[src/rtl/uart_arb_pkg.sv]
// Shared definitions for the UART transmit arbiter: FSM encoding, default
// timing constants and a counter-width helper.
package uart_arb_pkg;

    typedef enum logic [1:0] {
        ST_IDLE = 2'd0,
        ST_LOCK = 2'd1,
        ST_GAP  = 2'd2
    } arb_state_t;

    localparam int DEFAULT_GAP_CYCLES = 16;
    localparam int DEFAULT_TIMEOUT    = 1_250_000;

    // One spare bit above the terminal count so a counter can never wrap.
    function automatic int ctr_width(input int max_val);
        return $clog2(max_val) + 1;
    endfunction

endpackage

[src/rtl/uart_tx_arbiter_rr_pick.sv]
// Combinational round-robin picker: returns the first valid index found
// when searching upward from ptr+1, wrapping modulo NUM_REQ.
module rr_pick #(
    parameter int NUM_REQ = 2,
    parameter int IDX_W   = $clog2(NUM_REQ)
) (
    input  logic [NUM_REQ-1:0] valid,
    input  logic [IDX_W-1:0]   ptr,
    output logic [IDX_W-1:0]   idx,
    output logic               found
);

    logic [IDX_W-1:0] cand [NUM_REQ];

    // cand[k] is the requester examined at search distance k+1 from ptr.
    generate
        for (genvar gi = 0; gi < NUM_REQ; gi++) begin : g_cand
            assign cand[gi] = IDX_W'((int'(ptr) + gi + 1) % NUM_REQ);
        end
    endgenerate

    // Walk from farthest to nearest so the nearest valid candidate wins.
    always_comb begin
        idx   = '0;
        found = 1'b0;
        for (int k = NUM_REQ - 1; k >= 0; k--) begin
            if (valid[cand[k]]) begin
                idx   = cand[k];
                found = 1'b1;
            end
        end
    end

endmodule

[src/rtl/uart_tx_arbiter.sv]
// Shares one UART transmitter among NUM_REQ requesters; a grant is held for a
// whole message, followed by an idle gap, with a stall timeout that revokes it.
module uart_tx_arbiter
    import uart_arb_pkg::*;
#(
    parameter int NUM_REQ    = 2,
    parameter int WIDTH      = 8,
    parameter int GAP_CYCLES = DEFAULT_GAP_CYCLES,
    parameter int TIMEOUT    = DEFAULT_TIMEOUT
) (
    input  logic                       clk,
    input  logic                       rst_n,
    input  logic [NUM_REQ*WIDTH-1:0]   req_data,
    input  logic [NUM_REQ-1:0]         req_valid,
    input  logic [NUM_REQ-1:0]         req_last,
    output logic [NUM_REQ-1:0]         req_ready,
    output logic [WIDTH-1:0]           tx_data,
    output logic                       tx_valid,
    input  logic                       tx_ready,
    output logic [$clog2(NUM_REQ)-1:0] grant_id,
    output logic                       busy,
    output logic                       timeout_pulse
);

    localparam int IDX_W   = $clog2(NUM_REQ);
    localparam int GAP_W   = ctr_width(GAP_CYCLES);
    localparam int TO_W    = ctr_width(TIMEOUT);
    localparam int GAP_MAX = (GAP_CYCLES > 0) ? GAP_CYCLES - 1 : 0;
    localparam int TO_MAX  = (TIMEOUT > 0) ? TIMEOUT - 1 : 0;
    localparam arb_state_t END_STATE = (GAP_CYCLES > 0) ? ST_GAP : ST_IDLE;

    arb_state_t       state_reg;
    logic [IDX_W-1:0] grant_id_reg;
    logic [IDX_W-1:0] rr_ptr_reg;
    logic [GAP_W-1:0] gap_cnt_reg;
    logic [TO_W-1:0]  to_cnt_reg;
    logic             timeout_pulse_reg;

    logic [WIDTH-1:0] data_arr [NUM_REQ];
    logic [IDX_W-1:0] pick_idx;
    logic             pick_found;
    logic             cur_valid;
    logic             cur_last;
    logic             handshake;

    generate
        for (genvar gi = 0; gi < NUM_REQ; gi++) begin : g_data
            assign data_arr[gi] = req_data[gi*WIDTH +: WIDTH];
        end
    endgenerate

    rr_pick #(
        .NUM_REQ (NUM_REQ),
        .IDX_W   (IDX_W)
    ) u_rr_pick (
        .valid (req_valid),
        .ptr   (rr_ptr_reg),
        .idx   (pick_idx),
        .found (pick_found)
    );

    assign cur_valid     = req_valid[grant_id_reg];
    assign cur_last      = req_last[grant_id_reg];
    assign handshake     = (state_reg == ST_LOCK) && cur_valid && tx_ready;
    assign grant_id      = grant_id_reg;
    assign busy          = (state_reg != ST_IDLE);
    assign timeout_pulse = timeout_pulse_reg;

    // The owner's stream passes straight through so the transmitter sees no extra latency.
    always_comb begin
        tx_valid  = 1'b0;
        tx_data   = '0;
        req_ready = '0;
        if (state_reg == ST_LOCK) begin
            tx_valid                = cur_valid;
            tx_data                 = data_arr[grant_id_reg];
            req_ready[grant_id_reg] = tx_ready;
        end
    end

    always_ff @(posedge clk or negedge rst_n) begin
        if (!rst_n) begin
            state_reg         <= ST_IDLE;
            grant_id_reg      <= '0;
            rr_ptr_reg        <= IDX_W'(NUM_REQ - 1);
            gap_cnt_reg       <= '0;
            to_cnt_reg        <= '0;
            timeout_pulse_reg <= 1'b0;
        end else begin
            timeout_pulse_reg <= 1'b0;
            unique case (state_reg)
                ST_IDLE: begin
                    if (pick_found) begin
                        grant_id_reg <= pick_idx;
                        rr_ptr_reg   <= pick_idx;
                        to_cnt_reg   <= '0;
                        state_reg    <= ST_LOCK;
                    end
                end
                ST_LOCK: begin
                    if (handshake && cur_last) begin
                        to_cnt_reg  <= '0;
                        gap_cnt_reg <= '0;
                        state_reg   <= END_STATE;
                    end else if (cur_valid) begin
                        to_cnt_reg <= '0;
                    end else if (TIMEOUT > 0) begin
                        // Owner stalled mid-message: revoke once the budget is spent.
                        if (to_cnt_reg == TO_W'(TO_MAX)) begin
                            timeout_pulse_reg <= 1'b1;
                            to_cnt_reg        <= '0;
                            gap_cnt_reg       <= '0;
                            state_reg         <= END_STATE;
                        end else begin
                            to_cnt_reg <= to_cnt_reg + 1'b1;
                        end
                    end
                end
                ST_GAP: begin
                    if (gap_cnt_reg == GAP_W'(GAP_MAX)) begin
                        gap_cnt_reg <= '0;
                        state_reg   <= ST_IDLE;
                    end else begin
                        gap_cnt_reg <= gap_cnt_reg + 1'b1;
                    end
                end
                default: state_reg <= ST_IDLE;
            endcase
        end
    end

endmodule

[config.mk]
export PLATFORM = ihp-sg13g2
export DESIGN_NAME = uart_tx_arbiter
export DESIGN_NICKNAME = d
export VERILOG_FILES = /design/src/rtl/uart_arb_pkg.sv /design/src/rtl/uart_tx_arbiter_rr_pick.sv /design/src/rtl/uart_tx_arbiter.sv
export SDC_FILE = /design/constraint.sdc
export NUM_CORES = 1
export LEC_CHECK = 0
export ABC_CLOCK_PERIOD_IN_PS = 1200
export BUFFER_PORTS_ARGS = -buffer_cell sg13g2_buf_1
export CAP_MARGIN = 10
export CORE_ASPECT_RATIO = 0.75
export CORE_MARGIN = 22
export CORE_UTILIZATION = 50
export CTS_CLUSTER_SIZE = 4
export DETAILED_ROUTE_END_ITERATION = 10
export HOLD_SLACK_MARGIN = 0.03
export PLACE_DENSITY = 0.79
export SLEW_MARGIN = 40
export SYNTH_ARGS = -nofsm -noshare
export SYNTH_HDL_FRONTEND = slang
export SYNTH_SLANG_ARGS = --single-unit
export TNS_END_PERCENT = 5
[constraint.sdc]
create_clock -name clk -period 1.2 [get_ports clk]
set_input_delay 0.06 -clock clk [delete_from_list [all_inputs] [get_ports clk]]
set_output_delay 0.06 -clock clk [all_outputs]
set_load 0.05 [all_outputs]
==> results of run 1 <==
[cells by family after synthesis]
logic type	share of synthesized area, %
and+or+nand+nor	31.3
buffers and inverters	4.25
muxes	1.63
xor gates and xnor gates	6.54
DFF	47.1
AOI/OAI and AO/OA	9.26
[repair_timing]
action                                  4_1_cts  5_1_grt
setup buffers                                 0        0
pin swaps                                     0        1
gates resized for setup                      10        9
endpoints found under the setup margin       26       34
[worst min path at each step]
stage	startpoint	endpoint	slack, ps	cells after the start
after detailed placement	gap_cnt_reg[4]	gap_cnt_reg[4]	270	2
after floorplan	rst_n	gap_cnt_reg[0]	160	0
after global routing	rst_n	to_cnt_reg[5]	90	1
after CTS	req_valid[0]	rr_ptr_reg	80	3
after global placement	gap_cnt_reg[4]	gap_cnt_reg[4]	270	2
final	req_valid[0]	rr_ptr_reg	90	3
[metal layers]
layer | vias up | track usage, %
Metal1 | 969 | -
Metal2 | 812 | 17.2
Metal3 | 41 | 10.1
Metal4 | 0 | 0
Metal5 | - | 0
[per-stage QoR]
stage	worst slack, ps	hold slack (ps)	power [mW]	area, um^2	util [%]
2_1_floorplan	-43.5	157	2.60	3350	-
3_3_place_gp	-42.5	265	2.98	3870	60.4
3_5_place_dp	-80.2	272	3.00	3870	60.4
4_1_cts	-48.0	76.8	3.63	4070	63.5
5_1_grt	-139	88.6	3.86	4090	63.9
6_report	-69.4	88.9	3.66	4090	63.9
[layout make-up]
cell class                      instances  share of cell area (%)
Inverter                               15                    2.04
Timing Repair Buffer                   78                    15.0
Multi-Input combinational cell        169                    40.0
Clock buffer                           16                    4.43
Sequential cell                        32                    38.5
[power breakdown]
group	switching [mW]	internal, mW
Clock	0.264	0.339
Combinational	0.857	0.408
Sequential	0.0877	1.70
[synth_stat cells]
| library cell | n |
|---|---|
| sg13g2_nand4_1 | 13 |
| sg13g2_nor3_1 | 12 |
| sg13g2_and2_1 | 4 |
| sg13g2_nand3b_1 | 2 |
| sg13g2_buf_1 | 7 |
| sg13g2_nor2_1 | 23 |
| sg13g2_a21oi_1 | 19 |
| sg13g2_nor4_1 | 6 |
| sg13g2_buf_2 | 1 |
| sg13g2_inv_1 | 15 |
| sg13g2_o21ai_1 | 7 |
| sg13g2_nand2b_1 | 3 |
| sg13g2_and4_1 | 2 |
| sg13g2_xnor2_1 | 3 |
| sg13g2_xor2_1 | 12 |
| sg13g2_or2_1 | 1 |
| sg13g2_a22oi_1 | 4 |
| sg13g2_mux2_1 | 3 |
| sg13g2_a221oi_1 | 2 |
| sg13g2_nor2b_1 | 4 |
| sg13g2_dfrbpq_1 | 32 |
| sg13g2_nand2_1 | 31 |
| sg13g2_nand3_1 | 16 |
| sg13g2_and3_1 | 2 |
[worst max-delay path: stages (launching register included)]
cell and delay [ps]:
sg13g2_dfrbpq_1 180, sg13g2_nand4_1 140, sg13g2_nor4_1 180, sg13g2_nand4_1 190, sg13g2_a221oi_1 220, sg13g2_buf_2 160
sg13g2_nand2b_1 80
==> parameters.txt, run 1 <==
Parameter                              Value

Timing
  Maximum operating frequency    ~790 MHz
  Total negative setup slack    -719 ps
  Setup repair after global routing missed its margin    yes
  Final setup violation count    20
  Relative slew slack    just over 90%
  Slew Viols, Final    0
  Minimum clock period    ~1300 ps
  Share of the cycle needed by the critical path after routing    106%
  Measured slew at the worst slew-check pin    approximately 230 ps
  Number of max-fanout violations in the final report    0
  Count of endpoints failing hold in the final timing report    0
  Worst Skew    between 6 and 7 ps
  Worst setup margin    -69.4 ps

Final layout
  Area of the multi-input gates    roughly 1600 um^2
  Synthesis-to-layout area growth    22.8%
  Total number of nets in the final design    roughly 330
  Flip-flop count of the largest register after layout    22
  Filler Cell Count    ~350
  Share of cells above drive strength 1    between 10% and 20%
  Diodes inserted    0
  Post-layout instance count excluding filler cells    310
  Most common library cell in the layout ignoring fill and taps    sg13g2_buf_1
  Most used cells in the layout excluding fill and tap cells    sg13g2_buf_1 (64), sg13g2_nand2_1 (31), sg13g2_dfrbpq_1 (28)
  Sequential cell area    between 1500 and 2000 um^2

Placed design
  Total placed cells including tap cells    about 290
  Final estimated routing congestion in global placement    0.474
  Count of port buffers added during placement    36
  Detailed-placement wirelength estimate    approximately 5500 um

Yosys
  Biggest area consumer among synthesized cells    sg13g2_dfrbpq_1
  Seq/Total Area, Yosys    a little under half
  Leading cell types by total area after synthesis    sg13g2_dfrbpq_1 (47%), sg13g2_nand2_1 (6.8%), sg13g2_xor2_1 (5.2%)
  Yosys reg bits    32
  Cells after Synth    roughly 220
  Yosys warnings    1
  Area share of the leading cell type in the synthesized netlist    a little under half
  Average footprint of a synthesized cell    between 10 and 15 um^2
  Post-synthesis net count    around 250
  Post-synth cell types    24
  Cell Area, Synth    between 3000 and 4000 um^2

Route
  Metal2 layer wirelength in the final routing    approximately 4000 um
  WL Metal4    between 200 and 250 um
  Starting DRT DRC Count    87
  Wirelength, routed    slightly above 7000 um
  Final routed wire length divided by cell count    between 20 and 25 um
  DRC    0
  Metal3 routed wirelength    around 2900 um
  Number of vias per cell after detailed routing    just under 6
  Number of antenna-violating nets in the routed design    0
  Top metal layer carrying routed signals    Metal4
  Vias post-DR    1,822
  Drt first pass iters    4

Critical path
  CP endpoint kind    register
  R2R Setup Slk    -70 ps
  Worst reg2reg startpoint    to_cnt_reg[7]
  Worst Reg2Reg Path Length in Cells    6
  First element of the critical path    to_cnt_reg[7]
  Worst r2r dst    state_reg[1]
  Setup CP Type    register to register
  Capture point of the critical path    state_reg[1]
  Crit start category    register
  Required time worst endpoint    roughly 1300 ps
  Worst endpoint data arrival time    1380 ps
  CP Max Fanout    6

Clocking
  TritonCTS clock tree    built
  Post-CTS Hold Buffers    0
  Clock insertion delay at the later pin of the skew report    230 ps
  H-tree levels    3
  Maximum count of clock buffers along a single path    2
  Clock-pin transition on the worst setup and hold timing paths    around 40 ps
  Library cell used as clock root buffer    sg13g2_buf_4
  Sinks on Clock Net    32
  Total clock buffers created by CTS    9

GRT
  GR Overflow Total    0
  Maximum number of pins on one net before global-route repair    9
  Number of global-route vias before repair    around 1,900
  Gr usage total    under 10%
  Global-route wire length before repair    roughly 11,000 um
  Number of antenna violations at the first check in global routing    0

Die
  Chip Width    138 um
  Core area    about 6400 um^2
  I/O pin count    37
  Die Height    115 um
  Well Taps    0
  Cell row count    18
  Area enclosed by the die boundary    approximately 16,000 um^2
  Starting utilization of the core area    a little over half

Power and ir drop
  PwrDens    894 nW/um^2
  Standby leakage power    161 nW
  Worst-case vdd ir drop    around 16 mV

Job
  Count of max-cap constraint violations    0

Min path
  Hold WC Path Type    input pin to register

Outcome
  Result of the run    complete, but fails checks
  Violations in the final reports    setup timing
(Power assumes the default switching activity.)
==> run 2, diff against run 1 <==
--- a/config.mk
+++ b/config.mk
@@ -5,7 +5,7 @@
 export SDC_FILE = /design/constraint.sdc
 export NUM_CORES = 1
 export LEC_CHECK = 0
-export ABC_CLOCK_PERIOD_IN_PS = 1200
+export ABC_CLOCK_PERIOD_IN_PS = 1100
 export BUFFER_PORTS_ARGS = -buffer_cell sg13g2_buf_1
 export CAP_MARGIN = 10
 export CORE_ASPECT_RATIO = 0.75
@@ -13,6 +13,7 @@
 export CORE_UTILIZATION = 50
 export CTS_CLUSTER_SIZE = 4
 export DETAILED_ROUTE_END_ITERATION = 10
+export GPL_ROUTABILITY_DRIVEN = 0
 export HOLD_SLACK_MARGIN = 0.03
 export PLACE_DENSITY = 0.79
 export SLEW_MARGIN = 40
==> constraint.sdc (replaced) <==
create_clock -name clk -period 1.1 [get_ports clk]
set_input_delay 0.22 -clock clk [delete_from_list [all_inputs] [get_ports clk]]
set_output_delay 0.22 -clock clk [all_outputs]
set_load 0.05 [all_outputs]
==> run 2 against run 1 <==
The flow still finishes with violations (setup timing). Largest power group unchanged. Clock power grew 9.3%. Worst hold slack improved by 190 ps. Highest routed layer is now Metal5. Fmax rose by 2.1%.
==> parameters.txt, run 2 (synthesized netlist as in run 1, its figures left out) <==
Parameter                              Value

Timing
  Worst Skew    5.83 ps (-0.844 ps)
  Measured slew at the worst slew-check pin    309 ps (+78.3 ps)
  Maximum operating frequency    805 MHz (+2.1%)
  Worst setup margin    -143 ps (-73.4 ps)
  Count of endpoints failing hold in the final timing report    0 (unchanged)
  Total negative setup slack    -2470 ps (-1750 ps)
  Minimum clock period    1240 ps (-26.6 ps)
  Relative slew slack    87.7% (-3.1 points)
  Number of max-fanout violations in the final report    0 (unchanged)
  Slew Viols, Final    0 (unchanged)
  Setup repair after global routing missed its margin    yes
  Final setup violation count    31 (+55%)
  Share of the cycle needed by the critical path after routing    113% (+7.2 points)

Clocking
  Clock insertion delay at the later pin of the skew report    220 ps (about the same)
  Post-CTS Hold Buffers    0 (unchanged)
  H-tree levels    3 (unchanged)
  Sinks on Clock Net    32 (unchanged)
  TritonCTS clock tree    built
  Total clock buffers created by CTS    9 (unchanged)
  Library cell used as clock root buffer    sg13g2_buf_4
  Clock-pin transition on the worst setup and hold timing paths    40 ps (about the same)
  Maximum count of clock buffers along a single path    2 (unchanged)

Route
  Starting DRT DRC Count    151 (+74%)
  Drt first pass iters    4 (unchanged)
  DRC    0 (unchanged)
  Final routed wire length divided by cell count    22.7 um (-0.89%)
  Metal3 routed wirelength    2960 um (+2.5%)
  Vias post-DR    1,936 (+6.3%)
  Number of antenna-violating nets in the routed design    0 (unchanged)
  Number of vias per cell after detailed routing    5.78 (-1.7%)
  WL Metal4    241 um (+16%)
  Metal2 layer wirelength in the final routing    4390 um (+9.3%)
  Wirelength, routed    7610 um (+7.1%)

Min path
  Worst Hold Path Cells    4 (+1)
  Worst hold start    tx_ready
  Hold Path End    state_reg[0]
  Hold WC Path Type    input pin to register

GRT
  Metal2 global-route usage    19.5% (+2.3 points)
  Global-route wire length before repair    12,400 um (+9.3%)
  Most crowded layer after global routing    Metal2
  Number of antenna violations at the first check in global routing    0 (unchanged)
  Number of global-route vias before repair    1,992 (+5.5%)
  GR Overflow Total    0 (unchanged)
  Metal4 capacity usage during global routing    0% (unchanged)
  Gr usage total    7.10% (+0.54 points)
  Metal3 Resource Use GR    10.3% (+0.24 points)
  Maximum number of pins on one net before global-route repair    9 (unchanged)

Power and ir drop
  Fraction of power consumed by sequential logic    44.3% (-4.7 points)
  Worst-case vdd ir drop    13.1 mV (-17%)
  PwrDens    955 nW/um^2 (+6.8%)
  Switching power total    1.44 mW (+19%)
  Relative contribution of combinational cells to total power    40.9% (+6.3 points)
  Standby leakage power    140 nW (-13%)
  Proportion of power drawn by the clock network    14.9% (-1.6 points)
  Internal Pwr Total    2.99 mW (+22%)
  Fraction of power spent switching nets    32.5% (-0.56 points)

Final layout
  Post-layout instance count excluding filler cells    335 (+8.1%)
  Most used cells in the layout excluding fill and tap cells    sg13g2_buf_1 (75), sg13g2_nand2_1 (29), sg13g2_dfrbpq_1 (25)
  Total number of nets in the final design    353 (+7.6%)
  Share of cells above drive strength 1    20.3% (+8.4 points)
  Final design instance area without fill    4640 um^2 (+13%)
  Sequential cell area    1580 um^2 (+0.35%)
  Most common library cell in the layout ignoring fill and taps    sg13g2_buf_1
  Synthesis-to-layout area growth    39.3%
  Filler Cell Count    305 (-12%)
  Area of the multi-input gates    1720 um^2 (+5.0%)
  Flip-flop count of the largest register after layout    22 (unchanged)
  Diodes inserted    0 (unchanged)
  Share of the core filled with cells    72.5% (+8.6 points)

Placed design
  Minimum setup slack after placement    -166 ps (-85.8 ps)
  Placement-stage cell area    4270 um^2 (+10%)
  Count of port buffers added during placement    36 (unchanged)
  Detailed-placement wirelength estimate    5810 um (+5.3%)
  Total placed cells including tap cells    311 (+5.8%)

Critical path
  Worst Reg2Reg Path Length in Cells    9 (+3)
  Required time worst endpoint    1200 ps (-110 ps)
  Worst endpoint data arrival time    1340 ps (-40 ps)
  R2R Setup Slk    -140 ps (-70 ps)
  CP endpoint kind    register
  Worst reg2reg startpoint    to_cnt_reg[0]
  Worst r2r dst    to_cnt_reg[7]
  CP Max Fanout    6 (unchanged)
  Crit start category    register
  Setup CP Type    register to register

Die
  Cell row count    18 (unchanged)
  I/O pin count    37 (unchanged)
  Core area    6400 um^2 (unchanged)
  Area enclosed by the die boundary    15,900 um^2 (unchanged)
  Chip Width    138 um (unchanged)
  Starting utilization of the core area    52.0% (unchanged)
  Die Height    115 um (unchanged)
  Well Taps    0 (unchanged)

Outcome
  Violations in the final reports    setup timing
  Result of the run    complete, but fails checks

Job
  Count of max-cap constraint violations    0 (unchanged)
## run 2: area by class of cell
cell class                      count  area share, %
Clock buffer                       16           3.91
Multi-Input combinational cell    169           37.0
Sequential cell                    32           34.1
Inverter                           15           1.80
Timing Repair Buffer              103           23.2
## run 2: repair_timing
action                                 CTS  global route
endpoints found under the hold margin    0             0
setup endpoints to repair               36            37
resized for setup                       22             7
setup buffers                            6             2
pin swaps                               13             5
## run 2: metal layers
layer,share of wire (%),vias to the layer above
Metal5,0.32,-
Metal2,58,873
Metal1,-,1018
Metal4,3.2,4
Metal3,39,41
## run 2: critical path, cell delays in order (launching register included)
cell and delay (ps):
sg13g2_dfrbpq_2 190, sg13g2_nand4_1 130, sg13g2_buf_4 120, sg13g2_nor4_2 100, sg13g2_nand4_1 160, sg13g2_buf_1 110, sg13g2_buf_1 80, sg13g2_buf_2 100
sg13g2_nand4_1 60, sg13g2_a22oi_1 70
## run 2: worst max path at each step
| stage | start | to | slack [ps] | depth (start not counted) |
|---|---|---|---|---|
| after floorplan | to_cnt_reg[1] | to_cnt_reg[18] | -140 | 6 |
| after global placement | to_cnt_reg[7] | state_reg[1] | -90 | 6 |
| after detailed placement | to_cnt_reg[7] | to_cnt_reg[21] | -170 | 7 |
| after CTS | to_cnt_reg[0] | state_reg[1] | -90 | 7 |
| after global routing | to_cnt_reg[0] | to_cnt_reg[7] | -240 | 9 |
| final | to_cnt_reg[0] | to_cnt_reg[7] | -140 | 9 |
## run 2: power by group through the flow
| stage | Combinational (mW) | Sequential, mW | Clock [mW] |
|---|---|---|---|
| after floorplan | 0.849 | 1.99 | 0 |
| after global placement | 1.64 | 1.96 | 0 |
| after detailed placement | 1.68 | 1.96 | 0 |
| after CTS | 1.75 | 1.96 | 0.675 |
| after global routing | 1.95 | 1.98 | 0.724 |
| final | 1.81 | 1.96 | 0.659 |
## run 2: per-stage QoR
step / power [mW] / hold WS, ps
6_report: 4.43 / 275
4_1_cts: 4.39 / 260
3_5_place_dp: 3.64 / 288
5_1_grt: 4.65 / 292
3_3_place_gp: 3.60 / 265
2_1_floorplan: 2.84 / 251
==> run 3, diff against run 2 <==
--- a/config.mk
+++ b/config.mk
@@ -15,7 +15,7 @@
 export DETAILED_ROUTE_END_ITERATION = 10
 export GPL_ROUTABILITY_DRIVEN = 0
 export HOLD_SLACK_MARGIN = 0.03
-export PLACE_DENSITY = 0.79
+export PLACE_DENSITY = 0.83
 export SLEW_MARGIN = 40
 export SYNTH_ARGS = -nofsm -noshare
 export SYNTH_HDL_FRONTEND = slang
==> run 3 against run 2 <==
The flow still finishes with violations (setup timing). Clock power decreased by 4.7%. Via count rose by 2.7%. Design area decreased by 3.2%. Combinational power about the same. Utilization shrank 2.3 points. Die area did not move. Count of clock-buffer cells in the layout shrank 2. Global-route usage is essentially flat. Largest power group unchanged. Highest routed layer is now Metal4.
==> parameters.txt, run 3 (synthesized netlist as in run 1, its figures left out) <==
Parameter                              Value

Outcome
  Result of the run    complete, but fails checks
  Violations in the final reports    setup timing

Final layout
  Most common library cell in the layout ignoring fill and taps    sg13g2_buf_1
  Post-layout instance count excluding filler cells    328 (-2.1%)
  Synthesis-to-layout area growth    34.8%
  Total number of nets in the final design    348 (-1.4%)
  Share of cells above drive strength 1    17.1% (-3.2 points)
  Flip-flop count of the largest register after layout    22 (unchanged)
  Diodes inserted    0 (unchanged)
  Most used cells in the layout excluding fill and tap cells    sg13g2_buf_1 (73), sg13g2_nand2_1 (31), sg13g2_dfrbpq_1 (28)
  Filler Cell Count    291 (-4.6%)

Timing
  Minimum clock period    1290 ps (+43.5 ps)
  Final setup violation count    30 (-3.2%)
  Maximum operating frequency    777 MHz (-3.4%)
  Measured slew at the worst slew-check pin    221 ps (-88.5 ps)
  Count of endpoints failing hold in the final timing report    0 (unchanged)
  Setup repair after global routing missed its margin    yes
  Share of the cycle needed by the critical path after routing    117% (+4.0 points)
  Worst setup margin    -186 ps (-43.5 ps)
  Worst Skew    4.48 ps (-1.35 ps)
  Relative slew slack    91.2% (+3.5 points)
  Number of max-fanout violations in the final report    0 (unchanged)
  Total negative setup slack    -2920 ps (-452 ps)
  Slew Viols, Final    0 (unchanged)

GRT
  GR Overflow Total    0 (unchanged)
  Global-route wire length before repair    12,400 um (-0.35%)
  Number of global-route vias before repair    2,036 (+2.2%)
  Maximum number of pins on one net before global-route repair    9 (unchanged)
  Number of antenna violations at the first check in global routing    0 (unchanged)
  Gr usage total    7.13% (+0.032 points)

Clocking
  Total clock buffers created by CTS    9 (unchanged)
  Clock insertion delay at the later pin of the skew report    220 ps (about the same)
  Library cell used as clock root buffer    sg13g2_buf_4
  Clock-pin transition on the worst setup and hold timing paths    40 ps (about the same)
  Sinks on Clock Net    32 (unchanged)
  Post-CTS Hold Buffers    0 (unchanged)
  Post-CTS repair timing setup buffer count    0 (-6)
  Maximum count of clock buffers along a single path    2 (unchanged)
  H-tree levels    3 (unchanged)
  TritonCTS clock tree    built

Power and ir drop
  PwrDens    976 nW/um^2 (+2.2%)
  Standby leakage power    152 nW (+8.9%)
  Worst-case vdd ir drop    8.91 mV (-32%)

Route
  Final routed wire length divided by cell count    23.4 um (+2.9%)
  Number of antenna-violating nets in the routed design    0 (unchanged)
  Drt first pass iters    4 (unchanged)
  DRC    0 (unchanged)
  Number of vias per cell after detailed routing    6.06 (+4.9%)
  Starting DRT DRC Count    177 (+17%)
  Vias post-DR    1,988 (+2.7%)
  Wirelength, routed    7670 um (+0.78%)

Die
  Chip Width    138 um (unchanged)
  Core area    6400 um^2 (unchanged)
  Die Height    115 um (unchanged)
  Well Taps    0 (unchanged)
  Area enclosed by the die boundary    15,900 um^2 (unchanged)
  I/O pin count    37 (unchanged)
  Cell row count    18 (unchanged)
  Starting utilization of the core area    52.0% (unchanged)

Placed design
  Total placed cells including tap cells    314 (+0.96%)
  Detailed-placement wirelength estimate    6020 um (+3.6%)
  Count of port buffers added during placement    36 (unchanged)
  Minimum setup slack after placement    -158 ps (+7.60 ps)

Critical path
  Cell-by-cell trace of the critical path    nand4_1, nor4_1, nand4_1, a221oi_1, buf_2, nand2b_1
  Cell family with most CP delay    simple AND/OR/NAND/NOR gates
  R2R Setup Slk    -190 ps (-40 ps)
  Worst Reg2Reg Path Length in Cells    6 (-3)
  CP Max Fanout    6 (unchanged)
  Worst r2r dst    state_reg[1]
  Most frequent cell on the critical path    sg13g2_nand4_1
  Cell at the slowest stage of the critical path    sg13g2_a221oi_1
  Crit path buf inv count    1 (-3)
  Required time worst endpoint    1210 ps (about the same)
  Worst endpoint data arrival time    1390 ps (+50 ps)
  Critical Path Max Stage Delay    220 ps (+30 ps)
  Setup CP Type    register to register
  Worst reg2reg startpoint    to_cnt_reg[7]
  Crit start category    register
  CP endpoint kind    register

Min path
  Hold WC Path Type    input pin to asynchronous set/reset pin

Job
  Count of max-cap constraint violations    0 (unchanged)
run 3: cell type report:
cell class,instances,area [um^2],share of cell area (%)
Multi-Input combinational cell,169,1690,37.7
Clock buffer,14,167,3.72
Timing Repair Buffer,98,974,21.7
Inverter,15,81.6,1.82
Sequential cell,32,1570,35.1
run 3: repair_timing:
item	CTS	global route
endpoints found under the setup margin	35	36
resized for setup	11	13
pin swaps	7	2
cloned	0	0
run 3: report_power, final:
group          switching (mW)  internal (mW)  total [mW]
sequential             0.0890           1.86        1.95
combinational            1.06          0.747        1.81
clock                   0.279          0.349       0.628
total                    1.43           2.96        4.38
run 3: worst max path at each step:
stage	startpoint	endpoint	slack, ps	cells after the start
after floorplan	to_cnt_reg[1]	to_cnt_reg[18]	-140	6
after global placement	to_cnt_reg[7]	state_reg[1]	-70	6
after detailed placement	to_cnt_reg[7]	state_reg[1]	-160	6
after CTS	to_cnt_reg[7]	state_reg[1]	-160	6
after global routing	to_cnt_reg[7]	state_reg[1]	-290	6
final	to_cnt_reg[7]	state_reg[1]	-190	6
run 3: through the flow:
step / instance area [um^2] / hold slack (ps) / power (mW) / utilization [%]
final: 4490 / 275 / 4.38 / 70.2
after CTS: 4430 / 268 / 4.28 / 69.2
after global placement: 4220 / 264 / 3.54 / 65.9
after floorplan: 3350 / 251 / 2.84 / -
after global routing: 4490 / 260 / 4.60 / 70.2
after detailed placement: 4220 / 273 / 3.59 / 65.9
run 3: layer usage:
metal | global-route usage [%] | up-vias | wire [um]
Metal4 | 0.125 | 0 | 389
Metal1 | - | 1009 | -
Metal5 | 0 | - | 0
Metal3 | 10.6 | 66 | 3050
Metal2 | 19.1 | 913 | 4230
